### config.mk
export PLATFORM = ihp-sg13g2
export DESIGN_NAME = decode_ctrl_stage
export DESIGN_NICKNAME = d
export VERILOG_FILES = /design/src/rtl/ctrl_pkg.sv /design/src/rtl/main_decoder.sv /design/src/rtl/decode_ctrl_stage.sv
export SDC_FILE = /design/constraint.sdc
export NUM_CORES = 1
export LEC_CHECK = 0
export BUFFER_PORTS_ARGS = -buffer_cell sg13g2_buf_4
export CAP_MARGIN = 10
export CORE_MARGIN = 20
export CORE_UTILIZATION = 40
export CTS_CLUSTER_SIZE = 7
export DETAILED_ROUTE_END_ITERATION = 12
export GPL_ROUTABILITY_DRIVEN = 0
export GPL_TIMING_DRIVEN = 1
export PLACE_DENSITY = 0.83
export SYNTH_ARGS = -nofsm -noshare
export SYNTH_HDL_FRONTEND = slang
export SYNTH_SLANG_ARGS = --single-unit
export TNS_END_PERCENT = 30
### constraint.sdc
create_clock -name clk -period 1.6 [get_ports clk]
set_input_delay 0.16 -clock clk [delete_from_list [all_inputs] [get_ports clk]]
set_output_delay 0.16 -clock clk [all_outputs]
set_load 0.005 [all_outputs]
### src/rtl/ctrl_pkg.sv
// Shared types and constants for the decode-stage control unit: base and
// M-extension opcodes, control-field encodings and the E-stage control bundle.
package ctrl_pkg;

  // Major opcodes (instr[6:0]) of the RV32I base set.
  localparam logic [6:0] OP_LOAD     = 7'b0000011;
  localparam logic [6:0] OP_MISC_MEM = 7'b0001111;
  localparam logic [6:0] OP_IMM      = 7'b0010011;
  localparam logic [6:0] OP_AUIPC    = 7'b0010111;
  localparam logic [6:0] OP_STORE    = 7'b0100011;
  localparam logic [6:0] OP_REG      = 7'b0110011;
  localparam logic [6:0] OP_LUI      = 7'b0110111;
  localparam logic [6:0] OP_BRANCH   = 7'b1100011;
  localparam logic [6:0] OP_JALR     = 7'b1100111;
  localparam logic [6:0] OP_JAL      = 7'b1101111;
  localparam logic [6:0] OP_SYSTEM   = 7'b1110011;

  // funct7 values accepted on the register-register opcode.
  localparam logic [6:0] F7_BASE   = 7'b0000000;
  localparam logic [6:0] F7_ALT    = 7'b0100000;
  localparam logic [6:0] F7_MULDIV = 7'b0000001;

  // Immediate format selected for the D-stage extender.
  typedef enum logic [2:0] {
    IMM_I = 3'b000,
    IMM_S = 3'b001,
    IMM_B = 3'b010,
    IMM_U = 3'b011,
    IMM_J = 3'b100
  } imm_src_e;

  // Source of the value written back to the register file.
  typedef enum logic [2:0] {
    RES_ALU = 3'b000,
    RES_MEM = 3'b001,
    RES_PC4 = 3'b010,
    RES_IMM = 3'b011,
    RES_MDU = 3'b100
  } result_src_e;

  // ALU operation class handed to the E-stage ALU decoder.
  typedef enum logic [1:0] {
    ALU_ADD    = 2'b00,
    ALU_BRANCH = 2'b01,
    ALU_FUNCT  = 2'b10
  } alu_op_e;

  // Control bundle carried from D into E.
  typedef struct packed {
    logic        valid;
    logic        regWrite;
    logic        memWrite;
    logic        jump;
    logic        branch;
    logic        aluSrc;
    alu_op_e     aluOp;
    result_src_e resultSrc;
    logic [2:0]  funct3;
    logic        mdu;
    logic        illegal;
  } ctrl_bundle_t;

  // An undecodable instruction still occupies E (so a trap can be raised
  // later) but must never write state, branch or jump.
  function automatic ctrl_bundle_t illegalBundle(input logic [2:0] funct3);
    ctrl_bundle_t c;
    c         = '0;
    c.valid   = 1'b1;
    c.funct3  = funct3;
    c.illegal = 1'b1;
    return c;
  endfunction

  // DIV/DIVU/REM/REMU have funct3[2] set; MUL* are single-cycle.
  function automatic logic isDivide(input ctrl_bundle_t c);
    return c.mdu & c.funct3[2];
  endfunction

endpackage

### src/rtl/main_decoder.sv
// Purely combinational main decoder: turns the D-stage instruction into the
// E-stage control bundle and the immediate format for the D-stage extender.
module main_decoder
  import ctrl_pkg::*;
#(
  parameter bit M_EXT     = 1'b1,
  parameter bit FENCE_NOP = 1'b1
) (
  input  logic [31:0]  instrD,
  output ctrl_bundle_t ctrlD,
  output imm_src_e     immSrc
);

  logic [6:0] opcode;
  logic [2:0] funct3;
  logic [6:0] funct7;
  logic       isIllegal;
  logic       unusedFields;

  assign opcode = instrD[6:0];
  assign funct3 = instrD[14:12];
  assign funct7 = instrD[31:25];

  // Register specifiers and immediate bits are consumed elsewhere in D.
  assign unusedFields = ^{instrD[24:15], instrD[11:7]};

  // Opcode-driven decode; every control not named for an opcode stays 0.
  always_comb begin
    // NOTE: every output gets a default before the case so no path leaves a
    // signal unassigned, which would otherwise infer a latch.
    ctrlD        = '0;
    ctrlD.valid  = 1'b1;
    ctrlD.funct3 = funct3;
    immSrc       = IMM_I;
    isIllegal    = 1'b0;

    case (opcode)
      OP_REG: begin
        ctrlD.regWrite = 1'b1;
        ctrlD.aluOp    = ALU_FUNCT;
        if (M_EXT && funct7 == F7_MULDIV) begin
          ctrlD.mdu       = 1'b1;
          ctrlD.resultSrc = RES_MDU;
          ctrlD.aluOp     = ALU_ADD;
        end else if (funct7 != F7_BASE && funct7 != F7_ALT) begin
          isIllegal = 1'b1;
        end
      end
      OP_IMM: begin
        ctrlD.regWrite = 1'b1;
        ctrlD.aluSrc   = 1'b1;
        ctrlD.aluOp    = ALU_FUNCT;
        immSrc         = IMM_I;
      end
      OP_LOAD: begin
        ctrlD.regWrite  = 1'b1;
        ctrlD.aluSrc    = 1'b1;
        ctrlD.resultSrc = RES_MEM;
        immSrc          = IMM_I;
      end
      OP_STORE: begin
        ctrlD.memWrite = 1'b1;
        ctrlD.aluSrc   = 1'b1;
        immSrc         = IMM_S;
      end
      OP_BRANCH: begin
        ctrlD.branch = 1'b1;
        ctrlD.aluOp  = ALU_BRANCH;
        immSrc       = IMM_B;
      end
      OP_JALR: begin
        ctrlD.regWrite  = 1'b1;
        ctrlD.jump      = 1'b1;
        ctrlD.aluSrc    = 1'b1;
        ctrlD.resultSrc = RES_PC4;
        immSrc          = IMM_I;
      end
      OP_JAL: begin
        ctrlD.regWrite  = 1'b1;
        ctrlD.jump      = 1'b1;
        ctrlD.resultSrc = RES_PC4;
        immSrc          = IMM_J;
      end
      OP_LUI: begin
        ctrlD.regWrite  = 1'b1;
        ctrlD.resultSrc = RES_IMM;
        immSrc          = IMM_U;
      end
      OP_AUIPC: begin
        ctrlD.regWrite = 1'b1;
        ctrlD.aluSrc   = 1'b1;
        immSrc         = IMM_U;
      end
      OP_MISC_MEM: begin
        // In-order single-hart pipe: FENCE/FENCE.I need no action.
        if (!FENCE_NOP) isIllegal = 1'b1;
      end
      OP_SYSTEM: isIllegal = 1'b1;
      default:   isIllegal = 1'b1;
    endcase

    if (isIllegal) begin
      ctrlD  = illegalBundle(funct3);
      immSrc = IMM_I;
    end
  end

endmodule

### src/rtl/decode_ctrl_stage.sv
// Decode-stage control: main decoder, ID/EX control register with
// flush/stall, and the sequencer that launches and waits on the divider.
module decode_ctrl_stage
  import ctrl_pkg::*;
#(
  parameter bit M_EXT     = 1'b1,
  parameter bit FENCE_NOP = 1'b1
) (
  input  logic        clk,
  input  logic        rst_n,
  input  logic [31:0] instrD,
  input  logic        validD,
  input  logic        stallE,
  input  logic        flushE,
  input  logic        mdu_done,
  output logic [2:0]  immSrcD,
  output logic        validE,
  output logic        regWriteE,
  output logic        memWriteE,
  output logic        jumpE,
  output logic        branchE,
  output logic        aluSrcE,
  output logic [1:0]  aluOpE,
  output logic [2:0]  resultSrcE,
  output logic [2:0]  funct3E,
  output logic        mduE,
  output logic        illegalE,
  output logic        mdu_start,
  output logic        mdu_kill,
  output logic        stall_mdu
);

  typedef enum logic {
    MDU_IDLE = 1'b0,
    MDU_BUSY = 1'b1
  } mdu_state_e;

  ctrl_bundle_t ctrlD;
  ctrl_bundle_t ctrlE;
  imm_src_e     immSrc;
  mdu_state_e   mduState;
  logic         served;
  logic         launchReq;
  logic         inIdle;
  logic         inBusy;
  logic         holdE;
  logic         loadE;

  main_decoder #(
    .M_EXT    (M_EXT),
    .FENCE_NOP(FENCE_NOP)
  ) uMainDecoder (
    .instrD(instrD),
    .ctrlD (ctrlD),
    .immSrc(immSrc)
  );

  assign immSrcD = immSrc;

  // A divide in E needs the divider once; 'served' remembers it already
  // completed while E was held, so it is not launched a second time.
  assign launchReq = ctrlE.valid & isDivide(ctrlE) & ~served;
  assign inIdle    = (mduState == MDU_IDLE);
  assign inBusy    = (mduState == MDU_BUSY);

  // Divider handshake is decided in the same cycle the divide sits in E and
  // reacts to flushE in that cycle, so these are combinational.
  assign stall_mdu = (inIdle & launchReq) | (inBusy & ~mdu_done);
  assign mdu_start = inIdle & launchReq & ~flushE;
  assign mdu_kill  = inBusy & flushE;

  assign holdE = stallE | stall_mdu;
  assign loadE = ~flushE & ~holdE;

  // ID/EX control register: flush beats stall beats load; an invalid D slot
  // loads as a bubble.
  always_ff @(posedge clk or negedge rst_n) begin
    // NOTE: sequential state uses non-blocking assignments so every register
    // samples pre-edge values regardless of block ordering.
    if (!rst_n) begin
      ctrlE <= '0;
    end else if (flushE) begin
      ctrlE <= '0;
    end else if (!holdE) begin
      if (validD) ctrlE <= ctrlD;
      else        ctrlE <= '0;
    end
  end

  // Divider sequencer: IDLE launches, BUSY waits for done or is aborted by a
  // flush; 'served' clears whenever E takes a new occupant.
  always_ff @(posedge clk or negedge rst_n) begin
    if (!rst_n) begin
      mduState <= MDU_IDLE;
      served   <= 1'b0;
    end else begin
      if (inIdle) begin
        if (launchReq && !flushE) mduState <= MDU_BUSY;
      end else begin
        if (flushE || mdu_done) mduState <= MDU_IDLE;
      end

      if (flushE || loadE) begin
        served <= 1'b0;
      end else if (inBusy && mdu_done) begin
        served <= 1'b1;
      end
    end
  end

  assign validE     = ctrlE.valid;
  assign regWriteE  = ctrlE.regWrite;
  assign memWriteE  = ctrlE.memWrite;
  assign jumpE      = ctrlE.jump;
  assign branchE    = ctrlE.branch;
  assign aluSrcE    = ctrlE.aluSrc;
  assign aluOpE     = ctrlE.aluOp;
  assign resultSrcE = ctrlE.resultSrc;
  assign funct3E    = ctrlE.funct3;
  assign mduE       = ctrlE.mdu;
  assign illegalE   = ctrlE.illegal;

endmodule

# Yosys cells after proc, flatten, opt, wreduce, memory -nomap -nowiden
# Index checks and enable logic that the tools add are counted.
# classes
n_eq_ne	13
n_mux	24
n_bitwise	15
n_reduce_logical	13
# ops
operator	n
two-way mux 16 bit	3
case mux 3 bit (4 select lines)	2
equality test 7 x 6 -> 1 bit (second input constant)	3
equality test 7 bit (second input constant)	3
two-way mux 15 bit	1
equality test 7 x 5 -> 1 bit (second input constant)	2
two-way mux 1 bit	14
OR reduction 9 bit	1
AND 1 bit	8
equality test 7 x 1 -> 1 bit (second input constant)	1
equality test 7 x 2 -> 1 bit (second input constant)	1
equality test 7 x 4 -> 1 bit (second input constant)	1
inequality test 7 x 6 -> 1 bit (second input constant)	1
nonzero test 7 bit	1
OR reduction 7 bit	1
case mux 2 bit (3 select lines)	1
two-way mux 5 bit	1
inverter 1 bit	5
OR reduction 5 bit	1
OR reduction 2 bit	2
logical AND 1 bit	3
two-way mux 3 bit	1
logical OR 1 bit	2
inequality test 2 bit (second input constant)	1
4 further kinds	5
# totals
reg_bits	18
out_inout_bits	22
elab_cells	78

# Depth between registers and ports, before layout
# Gate-level depths: netlist of the first run.
# depth
ltp_word	10
ltp_mapped	6
mapped_depth_nobuf	5

# Hierarchy
# From an unflattened synthesis of the first run, not the netlist that was laid out.
# hier_totals
hier_cells	149
hier_area_um2	2229.9
# by_module_without_submodules
mod	n_inst	cells_per_inst	area_per_inst_um2	seq_area_each_um2
decode_ctrl_stage	1	88	1609.4	881.8
main_decoder	1	61	620.5	0.0

# Least setup slack after synthesis of the first run
# OpenSTA, ideal clock, no wires.
# synth_timing
kind	register to register
from	reg mduState (netlist: inBusy)
to	reg ctrlE, in the netlist aluOpE[1]
t_arrival_ns	0.827
t_required_ns	1.482
setup_slack_ns	0.655
path_stages_with_launch	6
path_buffers	1
path_cell_list	dfrbpq_1 nor2b_2 or4_1 buf_4 nor4_2 a21o_1
# synth_between
elab_chain_len	5
elab_cells_between_ends	6
# synth_rtl
element	line	text
start, declared	decode_ctrl_stage.sv:41	mdu_state_e mduState;
start signal, assigned	decode_ctrl_stage.sv:94	mduState <= MDU_IDLE;
start signal, assigned	decode_ctrl_stage.sv:98	if (launchReq && !flushE) mduState <= MDU_BUSY;
start signal, assigned	decode_ctrl_stage.sv:100	if (flushE || mdu_done) mduState <= MDU_IDLE;
inverter 1 bit	decode_ctrl_stage.sv:63	assign inIdle = (mduState == MDU_IDLE);
AND 1 bit	decode_ctrl_stage.sv:68	assign stall_mdu = (inIdle & launchReq) | (inBusy & ~mdu_done);
bitwise OR 1 bit (*)	decode_ctrl_stage.sv:68	
bitwise OR 1 bit (*)	decode_ctrl_stage.sv:72	assign holdE = stallE | stall_mdu;
inequality test 2 bit (no line) (*)	-	
end signal, assigned	decode_ctrl_stage.sv:85	if (validD) ctrlE <= ctrlD;
end, declared	decode_ctrl_stage.sv:39	ctrl_bundle_t ctrlE;
# Mark *: on every way between the ends. The rest lies on a longest branch, timed or not.
# A chain may end at the register's enable or synchronous reset.

# Final worst setup path of the first run
# Same ends and word-level chain as after synthesis.

==> results.ini, run 1 <==
[flow_run]
cap_violations = 0

[sta]
layout_min_cycle_time_ns = 1.17
hold_slack_ns = 0.143
skew_ns = 0.00395
maxSlewHeadroom_pct = 87.9
setup_viol = 0
finalMaxSlewViolations = 0
hold_violations = 0
worst_pin_slew_ns = 0.302
final_min_period_over_clock_period_pct = 73.1
rsz0062_at_grt = false
tns_ns = 0
max_freq_ghz = 0.855
fanout_violations = 0

[global_routing]
grtUsageTotal_pct = 5.52
antenna_found_initial = 0
grt_pass1_vias = 998
grt_max_degree = 9
grt_overflow_total = 0
grt_pass1_wl_um = 6620

[logic_synthesis]
ys_seq_elements = 16
synth-seq-area-share_pct = 45.2
synth_area_leaders = dfrbpq_1 45%, a21o_1 8.8%, nor3_1 4.7%
yosys.cell_types.count = 28
syn_area_mm2 = 0.00173
ys_warn_count = 1
synth_top_area_cell = dfrbpq_1
syn_inst = 108
synth.top_cell.area_share_pct = 45.2
synthFlopType = dfrbpq_1
syn_area_per_cell_um2 = 16.1
synth_fp_nets = 146

[placement]
place_area_mm2 = 0.00237
hpwl_um = 3460
place.port_buffers = 44

[drt]
viasPerCell = 6.13
ant_nets = 0
via_count = 968
drc = 0
drtIter0Drc = 70
wire_per_inst_um = 26.1
routed_wl_um = 4130
dr.pass1.iters = 4

[setup_path]
crit_required_ns = 1.66
cp-start-kind = register
crit_path_start = inBusy
reg2reg_to = aluOpE[1]
r2r_slack_ns = 0.43
arrival_ns = 1.23
r2r_start = inBusy
r2r.worst_path.cells = 5
crit_end = aluOpE[1]
endpoint_kind = register
crit_fanout = 7
path_class = reg -> reg

[clock_network]
clockBufferDepth = 2
cts_root_buf = buf_2
cts_tree = built
postCtsSetupRepairBufs = 0
numCtsBuffers = 5
cts.sinks = 16
clk_pin_slew_ns = 0.05
clk_latency_ns = 0.18
cts_hold_buf = 0
cts_resized = 0
htreeDepth = 2

[outcome]
status = finished, final reports clean

[finish]
num_antenna_cells = 0
fin_area_mm2 = 0.00242
drive_above_1_share_pct = 34.2
final_nets = 198
n_fill_cell = 205
syn_to_final_growth_pct = 39.3

[floorplan]
num_rows = 16
die_w_um = 106
die_area_mm2 = 0.0112
taps = 0
coreArea_mm2 = 0.00395
die_y_um = 106
io_pins = 60
initial_core_util_pct = 43.9

[power_and_ir_drop]
p_leak_nw = 115
cellPowerDensity_mw_per_mm2 = 324
peakVddDrop_mv = 2.82

[worst_hold_path]
min_path_type = in -> reg

## Yosys cell counts (2+ instances only)
master and count:
dfrbpq_1 16, a21o_1 12, nor3_1 9, a21oi_1 7, and2_1 6, nor4_1 6
o21ai_1 6, nand2_1 5, nand2b_1 5, nand3_1 4, or2_1 4, and3_1 3
buf_1 3, inv_1 3, nor2_1 3, mux2_1 2, or3_1 2, or4_1 2
## logic make-up (layout without fill, tap and decap cells)
family                 count (synthesis)  in the layout  synth area share (%)
muxes                                  2              2                  2.09
DFF                                   16             16                  45.2
AOI/OAI and AO/OA                     25             25                  15.6
buffers and inverters                  8             58                  3.56
and+or+nand+nor                       57             57                  33.6
## through the flow
| stage | total power [mW] | setup slack (ns) | util [%] | std cells |
|---|---|---|---|---|
| after floorplan | 0.591 | 0.655 | - | 108 |
| after global placement | 0.645 | 0.491 | 60.1 | 153 |
| after detailed placement | 0.648 | 0.455 | 60.1 | 153 |
| after CTS | 0.790 | 0.431 | 61.2 | 158 |
| after global routing | 0.815 | 0.322 | 61.2 | 158 |
| final | 0.784 | 0.431 | 61.2 | 158 |
## routing by layer
metal / track usage, % / share of wire, % / vias to the layer above / wire [um]
Metal1: - / - / 509 / -
Metal2: 13.7 / 46 / 431 / 1910
Metal3: 8.89 / 51 / 28 / 2090
Metal4: 0.0887 / 3.2 / 0 / 131
Metal5: 0 / 0 / - / 0
## registers in the layout, indices dropped and copies added (netlist names)
name	flops
memWriteE	1
aluSrcE	1
funct3E	3
aluOpE	1
served	1
illegalE	1
regWriteE	1
branchE	1
jumpE	1
resultSrcE	3
inBusy	1
validE	1
## cell usage in the layout (no fill, tap or decap)
| master | synthesis | final |
|---|---|---|
| a21o_1 | 12 | 12 |
| a21oi_1 | 7 | 7 |
| and2_1 | 6 | 6 |
| and3_1 | 3 | 3 |
| and4_1 | 1 | 1 |
| buf_1 | 3 | 6 |
| buf_2 | 1 | 5 |
| buf_4 | 1 | 44 |
| dfrbpq_1 | 16 | 16 |
| inv_1 | 3 | 3 |
| mux2_1 | 2 | 2 |
| nand2_1 | 5 | 5 |
| nand2b_1 | 5 | 5 |
| nand2b_2 | 1 | 1 |
| nand3_1 | 4 | 4 |
| nand3b_1 | 1 | 1 |
| nor2_1 | 3 | 3 |
| nor2_2 | 1 | 1 |
| nor2b_1 | 1 | 1 |
| nor2b_2 | 1 | 1 |
| nor3_1 | 9 | 9 |
| nor3_2 | 1 | 1 |
| nor4_1 | 6 | 6 |
| nor4_2 | 1 | 1 |
| o21ai_1 | 6 | 6 |
| or2_1 | 4 | 4 |
| or3_1 | 2 | 2 |
| or4_1 | 2 | 2 |
## power breakdown
part | internal (mW) | switching [mW] | total (mW)
Sequential | 0.546 | 0.00271 | 0.548
Clock | 0.0617 | 0.0821 | 0.144
Combinational | 0.0495 | 0.0421 | 0.0917
## layout make-up
type	instances	area [um^2]	area share, %
Sequential cell	16	784	32.4
Multi-Input combinational cell	84	889	36.8
Clock buffer	5	45.4	1.88
Inverter	3	16.3	0.676
Timing Repair Buffer	50	682	28.2
## worst min-delay path by stage
stage                        end  depth (start not counted)    from
after floorplan           served                          1  flushE
after global placement    served                          2  served
after detailed placement  served                          2  served
after CTS                 served                          2  flushE
after global routing      validE                          1   rst_n
final                     served                          2  flushE
## worst max-delay path, stage by stage (launching register included)
cell	delay (ns)
dfrbpq_1	0.22
nor2b_2	0.12
or4_1	0.25
buf_1	0.16
nor4_2	0.17
a21o_1	0.13
(Power assumes the default switching activity.)
==> inputs of run 2 (changes only) <==
--- a/config.mk
+++ b/config.mk
@@ -13,7 +13,7 @@
 export DETAILED_ROUTE_END_ITERATION = 12
 export GPL_ROUTABILITY_DRIVEN = 0
 export GPL_TIMING_DRIVEN = 1
-export PLACE_DENSITY = 0.83
+export PLACE_DENSITY = 0.86
 export SYNTH_ARGS = -nofsm -noshare
 export SYNTH_HDL_FRONTEND = slang
 export SYNTH_SLANG_ARGS = --single-unit
==> constraint.sdc (replaced) <==
create_clock -name clk -period 0.95 [get_ports clk]
set_input_delay 0.095 -clock clk [delete_from_list [all_inputs] [get_ports clk]]
set_output_delay 0.095 -clock clk [all_outputs]
set_load 0.005 [all_outputs]
==> results.ini, run 2 (synthesis gave the netlist of run 1 again) <==
[clock_network]
cts_root_buf = buf_2  ; unchanged
clk_pin_slew_ns = 0.05  ; about the same
cts.sinks = 16  ; unchanged
numCtsBuffers = 5  ; unchanged
cts_tree = built  ; unchanged
htreeDepth = 2  ; unchanged
clockBufferDepth = 2  ; unchanged
clk_latency_ns = 0.18  ; about the same

[worst_hold_path]
hold_end = served  ; unchanged
min-delay-start = flushE  ; unchanged
hold_path_depth = 2  ; unchanged
min_path_type = in -> reg  ; unchanged

[floorplan]
initial_core_util_pct = 43.9  ; unchanged
io_pins = 60  ; unchanged
taps = 0  ; unchanged
die_y_um = 106  ; unchanged
coreArea_mm2 = 0.00395  ; unchanged
die_area_mm2 = 0.0112  ; unchanged
die_w_um = 106  ; unchanged
num_rows = 16  ; unchanged

[setup_path]
r2r.worst_path.cells = 5  ; unchanged
path_class = reg -> reg  ; unchanged
cp-start-kind = register  ; unchanged
endpoint_kind = register  ; unchanged
r2r_start = inBusy  ; unchanged
critical_path.cell_chain = nor2b_2, or4_1, buf_4, nor4_2, a21o_1  ; was nor2b_2, or4_1, buf_1, nor4_2, a21o_1
arrival_ns = 1.05  ; was 1.23 ns
cp_slowest_cell = or4_1  ; unchanged
crit_required_ns = 1.02  ; was 1.66 ns
crit_fanout = 4  ; was 7
critPathTopFamily = simple AND/OR/NAND/NOR gates  ; unchanged
r2r_slack_ns = -0.04  ; was 0.43 ns
cp.buffers_inverters = 1  ; unchanged
worst_path_largest_cell_delay_ns = 0.22  ; was 0.25 ns
reg2reg_to = aluOpE[1]  ; unchanged

[outcome]
status = finished with violations  ; was finished, final reports clean
violations = setup timing

[finish]
fin_area_mm2 = 0.00264  ; was 0.00242 mm^2
final_common_cell = buf_4  ; unchanged
layoutNonFillerInstCount = 177  ; was 158
drive_above_1_share_pct = 37.9  ; was 34.2%
num_antenna_cells = 0  ; unchanged
n_fill_cell = 199  ; was 205
syn_to_final_growth_pct = 52.4  ; was 39.3%
final_nets = 217  ; was 198
final_cell_mix = 46 x buf_4, 20 x buf_1, 14 x dfrbpq_1  ; was 44 x buf_4, 16 x dfrbpq_1, 12 x a21o_1

[sta]
skew_ns = 0.00456  ; was 0.00395 ns
final_min_period_over_clock_period_pct = 104  ; was 73.1%
rsz0062_at_grt = true  ; was false
hold_violations = 0  ; unchanged
tns_ns = -0.133  ; was 0 ns
maxSlewHeadroom_pct = 91.6  ; was 87.9%
finalMaxSlewViolations = 0  ; unchanged
setup_slack_ns = -0.0380  ; was 0.431 ns
fanout_violations = 0  ; unchanged
worst_pin_slew_ns = 0.211  ; was 0.302 ns
setup_viol = 12  ; was 0
max_freq_ghz = 1.01  ; was 0.855 GHz
layout_min_cycle_time_ns = 0.988  ; was 1.17 ns

[global_routing]
grt_pass1_wl_um = 7010  ; was 6620 um
grt_max_degree = 9  ; unchanged
grt_pass1_vias = 1083  ; was 998
grtUsageTotal_pct = 5.93  ; was 5.52%
grt_overflow_total = 0  ; unchanged
antenna_found_initial = 0  ; unchanged

[power_and_ir_drop]
p_total_mw = 1.35  ; was 0.784 mW
clkPwrFrac_pct = 18.5  ; was 18.3%
p_sw_share_pct = 17.0  ; was 16.2%
cellPowerDensity_mw_per_mm2 = 510  ; was 324 mW/mm^2
p_comb_share_pct = 13.1  ; was 11.7%
peakVddDrop_mv = 3.25  ; was 2.82 mV
power.internal_mw = 1.12  ; was 0.657 mW
p_switching_mw = 0.230  ; was 0.127 mW
seq_power_share_pct = 68.4  ; was 70.0%
p_leak_nw = 103  ; was 115 nW

[drt]
ant_nets = 0  ; unchanged
metal3WireLength_um = 2120  ; was 2090 um
drc = 0  ; unchanged
wire_per_inst_um = 25.4  ; was 26.1 um
wl_metal4_um = 162  ; was 131 um
routed_wl_um = 4500  ; was 4130 um
wl_metal2_um = 2220  ; was 1910 um
drtIter0Drc = 68  ; was 70
viasPerCell = 5.76  ; was 6.13
dr.pass1.iters = 4  ; unchanged
via_count = 1019  ; was 968

[placement]
dp.cells = 168  ; was 153
pre_cts_slack_ns = -0.0365  ; was 0.455 ns
place_area_mm2 = 0.00250  ; was 0.00237 mm^2
place.port_buffers = 44  ; unchanged
hpwl_um = 3750  ; was 3460 um

[flow_run]
cap_violations = 0  ; unchanged

==> run 2: cell types whose count changed in the layout (fill, tap and decap cells not counted) <==
cell	before	now
dfrbpq_2	0	2
nor3_1	9	7
buf_1	6	20
nand2_1	5	4
buf_8	0	1
dfrbpq_1	16	14
nand2_2	0	1
buf_2	5	7
nor3_2	1	3
nor4_2	1	4
buf_4	44	46
nor4_1	6	3
==> run 2: final cells by class <==
type / instances / area [um^2] / share of cell area (%)
Multi-Input combinational cell: 84 / 940 / 35.6
Timing Repair Buffer: 69 / 855 / 32.3
Sequential cell: 16 / 787 / 29.8
Clock buffer: 5 / 45.4 / 1.72
Inverter: 3 / 16.3 / 0.618
==> run 2: repair_timing <==
item	in CTS	in global routing
hold buffers	0	0
resized for setup	5	5
setup endpoints to repair	13	16
setup buffers	3	1
pin swaps	12	7
==> run 2: worst reg2reg max path: cells and delay by family (launching register included) <==
kind / cells / stage delay [ns]
compound gates: 1 / 0.13
buf+inv: 1 / 0.10
flops: 1 / 0.20
simple gates: 3 / 0.45
==> run 2: through the flow <==
step	hold slack, ns	utilization (%)
6_report	0.0757	67.0
2_1_floorplan	0.154	-
5_1_grt	0.0588	67.0
3_3_place_gp	0.262	63.4
3_5_place_dp	0.265	63.4
4_1_cts	0.0670	65.9
==> run 2: how the worst max path moves through the flow <==
| stage | start | to | slack [ns] | depth (start not counted) |
|---|---|---|---|---|
| floorplan | inBusy | aluOpE[1] | 0.005 | 5 |
| global placement | served | aluOpE[1] | -0.02 | 6 |
| detailed placement | instrD[27] | aluOpE[1] | -0.04 | 6 |
| CTS | served | aluOpE[1] | -0.04 | 6 |
| global route | served | stall_mdu | -0.09 | 5 |
| finish | inBusy | aluOpE[1] | -0.04 | 5 |
==> run 2: power by group through the flow <==
stage / Combinational, mW / Clock [mW] / Sequential, mW
after floorplan: 0.0592 / 0 / 0.936
after global placement: 0.159 / 0 / 0.935
after detailed placement: 0.167 / 0 / 0.936
after CTS: 0.173 / 0.261 / 0.922
after global routing: 0.192 / 0.289 / 0.921
final: 0.177 / 0.249 / 0.923
==> run 2: layer usage <==
metal | up-vias | part of all wire, % | global-route usage [%]
Metal4 | 0 | 3.6 | 0.0887
Metal1 | 540 | - | -
Metal3 | 36 | 47 | 9.69
Metal2 | 443 | 49 | 14.6
Metal5 | - | 0 | 0
==> inputs of run 3 (changes only) <==
--- a/config.mk
+++ b/config.mk
@@ -14,6 +14,7 @@
 export GPL_ROUTABILITY_DRIVEN = 0
 export GPL_TIMING_DRIVEN = 1
 export PLACE_DENSITY = 0.86
+export SKIP_CTS_REPAIR_TIMING = 1
 export SYNTH_ARGS = -nofsm -noshare
 export SYNTH_HDL_FRONTEND = slang
 export SYNTH_SLANG_ARGS = --single-unit
==> results.ini, run 3 (synthesis gave the netlist of run 1 again) <==
[sta]
setup_slack_ns = -0.0559  ; was -0.0380 ns
hold_slack_ns = 0.0740  ; was 0.0757 ns
finalMaxSlewViolations = 0  ; unchanged
setup_viol = 13  ; was 12
rsz0062_at_grt = true  ; unchanged
worst_pin_slew_ns = 0.212  ; was 0.211 ns
maxSlewHeadroom_pct = 91.5  ; was 91.6%
skew_ns = 0.00553  ; was 0.00456 ns
hold_violations = 0  ; unchanged
final_min_period_over_clock_period_pct = 106  ; was 104%
max_freq_ghz = 0.994  ; was 1.01 GHz
fanout_violations = 0  ; unchanged
layout_min_cycle_time_ns = 1.01  ; was 0.988 ns

[power_and_ir_drop]
seq_power_share_pct = 68.5  ; was 68.4%
p_comb_share_pct = 12.8  ; was 13.1%
p_sw_share_pct = 17.0  ; about the same
clkPwrFrac_pct = 18.7  ; was 18.5%
peakVddDrop_mv = 3.45  ; was 3.25 mV
cellPowerDensity_mw_per_mm2 = 519  ; was 510 mW/mm^2
p_leak_nw = 106  ; was 103 nW
p_switching_mw = 0.229  ; was 0.230 mW
power.internal_mw = 1.12  ; about the same

[finish]
final_cell_mix = 46 x buf_4, 18 x buf_1, 15 x dfrbpq_1  ; was 46 x buf_4, 20 x buf_1, 14 x dfrbpq_1
num_antenna_cells = 0  ; unchanged
syn_to_final_growth_pct = 49.6  ; was 52.4%
final_nets = 215  ; was 217
drive_above_1_share_pct = 35.4  ; was 37.9%
final_common_cell = buf_4  ; unchanged
fin_area_mm2 = 0.00259  ; was 0.00264 mm^2
layoutNonFillerInstCount = 175  ; was 177

[floorplan]
io_pins = 60  ; unchanged
coreArea_mm2 = 0.00395  ; unchanged
num_rows = 16  ; unchanged
initial_core_util_pct = 43.9  ; unchanged
die_y_um = 106  ; unchanged
taps = 0  ; unchanged
die_w_um = 106  ; unchanged
die_area_mm2 = 0.0112  ; unchanged

[clock_network]
clk_pin_slew_ns = 0.05  ; about the same
numCtsBuffers = 5  ; unchanged
cts_tree = built  ; unchanged
cts_root_buf = buf_2  ; unchanged
clk_latency_ns = 0.18  ; about the same
cts.sinks = 16  ; unchanged
htreeDepth = 2  ; unchanged
clockBufferDepth = 2  ; unchanged

[placement]
place.port_buffers = 44  ; unchanged
hpwl_um = 3750  ; unchanged
place_area_mm2 = 0.00250  ; unchanged
dp.cells = 168  ; unchanged

[drt]
wire_per_inst_um = 25.5  ; was 25.4 um
drc = 0  ; unchanged
drtIter0Drc = 69  ; was 68
dr.pass1.iters = 4  ; unchanged
via_count = 994  ; was 1,019
routed_wl_um = 4470  ; was 4500 um
viasPerCell = 5.68  ; was 5.76
ant_nets = 0  ; unchanged

[setup_path]
path_class = reg -> reg  ; unchanged
critical_path.cell_chain = nand2b_2, nor3_2, buf_2, nor3_2, nor2_2, buf_8, a21o_1  ; was nor2b_2, or4_1, buf_4, nor4_2, a21o_1
crit_fanout = 8  ; was 4
cp_slowest_cell = dfrbpq_1  ; was or4_1
crit_required_ns = 1.01  ; was 1.02 ns
cp-start-kind = register  ; unchanged
worst_path_largest_cell_delay_ns = 0.18  ; was 0.22 ns
arrival_ns = 1.07  ; was 1.05 ns
crit_top_cell = nor3_2
endpoint_kind = register  ; unchanged

[global_routing]
grt_pass1_vias = 1066  ; was 1,083
grt_pass1_wl_um = 6960  ; was 7010 um
grt_use_metal3_pct = 9.62  ; was 9.69%
grtUsageTotal_pct = 5.92  ; was 5.93%
busiest_layer = Metal2  ; unchanged
antenna_found_initial = 0  ; unchanged
grt_max_degree = 9  ; unchanged
grtUsagemetal4_pct = 0.0887  ; unchanged
grt_overflow_total = 0  ; unchanged
grtUsagemetal2_pct = 14.6  ; unchanged

[flow_run]
cap_violations = 0  ; unchanged

[outcome]
status = finished with violations  ; unchanged
violations = setup timing  ; unchanged

[worst_hold_path]
min_path_type = in -> reg  ; unchanged

[run 3: critical path, delay by kind of cell (launching register included)]
family                 cells  cell delay [ns]
and+or+nand+nor            4             0.38
buffers and inverters      2             0.22
AOI/OAI and AO/OA          1             0.10
DFF                        1             0.18
[run 3: final cells by class]
| class | instances | area [um^2] |
|---|---|---|
| Clock buffer | 5 | 45.4 |
| Multi-Input combinational cell | 84 | 907 |
| Fill cell | 203 | 1350 |
| Inverter | 3 | 16.3 |
| Timing Repair Buffer | 67 | 840 |
| Sequential cell | 16 | 786 |
[run 3: routing by layer]
metal	wire length, um	share of wire, %
Metal2	2230	50
Metal3	2110	47
Metal4	129	2.9
Metal5	0	0
[run 3: through the flow]
step           TNS (ns)  total power, mW  setup WS (ns)  util [%]
6_report         -0.536             1.35        -0.0559      65.7
5_1_grt           -1.36             1.40         -0.109      65.7
4_1_cts          -0.587             1.35        -0.0610      64.6
3_5_place_dp     -0.300             1.10        -0.0365      63.4
3_3_place_gp    -0.0448             1.09        -0.0202      63.4
2_1_floorplan         0            0.995        0.00514         -
[run 3: final timing paths]
check	cells past startpoint	startpoint	end	slack (ns)
max	7	served	resultSrcE[1]	-0.06
min	2	flushE	served	0.07
max reg2reg	7	served	resultSrcE[1]	-0.06
min reg2reg	2	illegalE	illegalE	0.31
max in group asynchronous	2	rst_n	resultSrcE[1]	0.58
min in group asynchronous	1	rst_n	resultSrcE[2]	0.10
[run 3: power groups by stage]
stage	logic (mW)	clock network, mW	registers, mW
final	0.172	0.251	0.922
after global routing	0.187	0.289	0.920
after CTS	0.168	0.261	0.921
after detailed placement	0.167	0	0.936
after global placement	0.159	0	0.935
after floorplan	0.0592	0	0.936
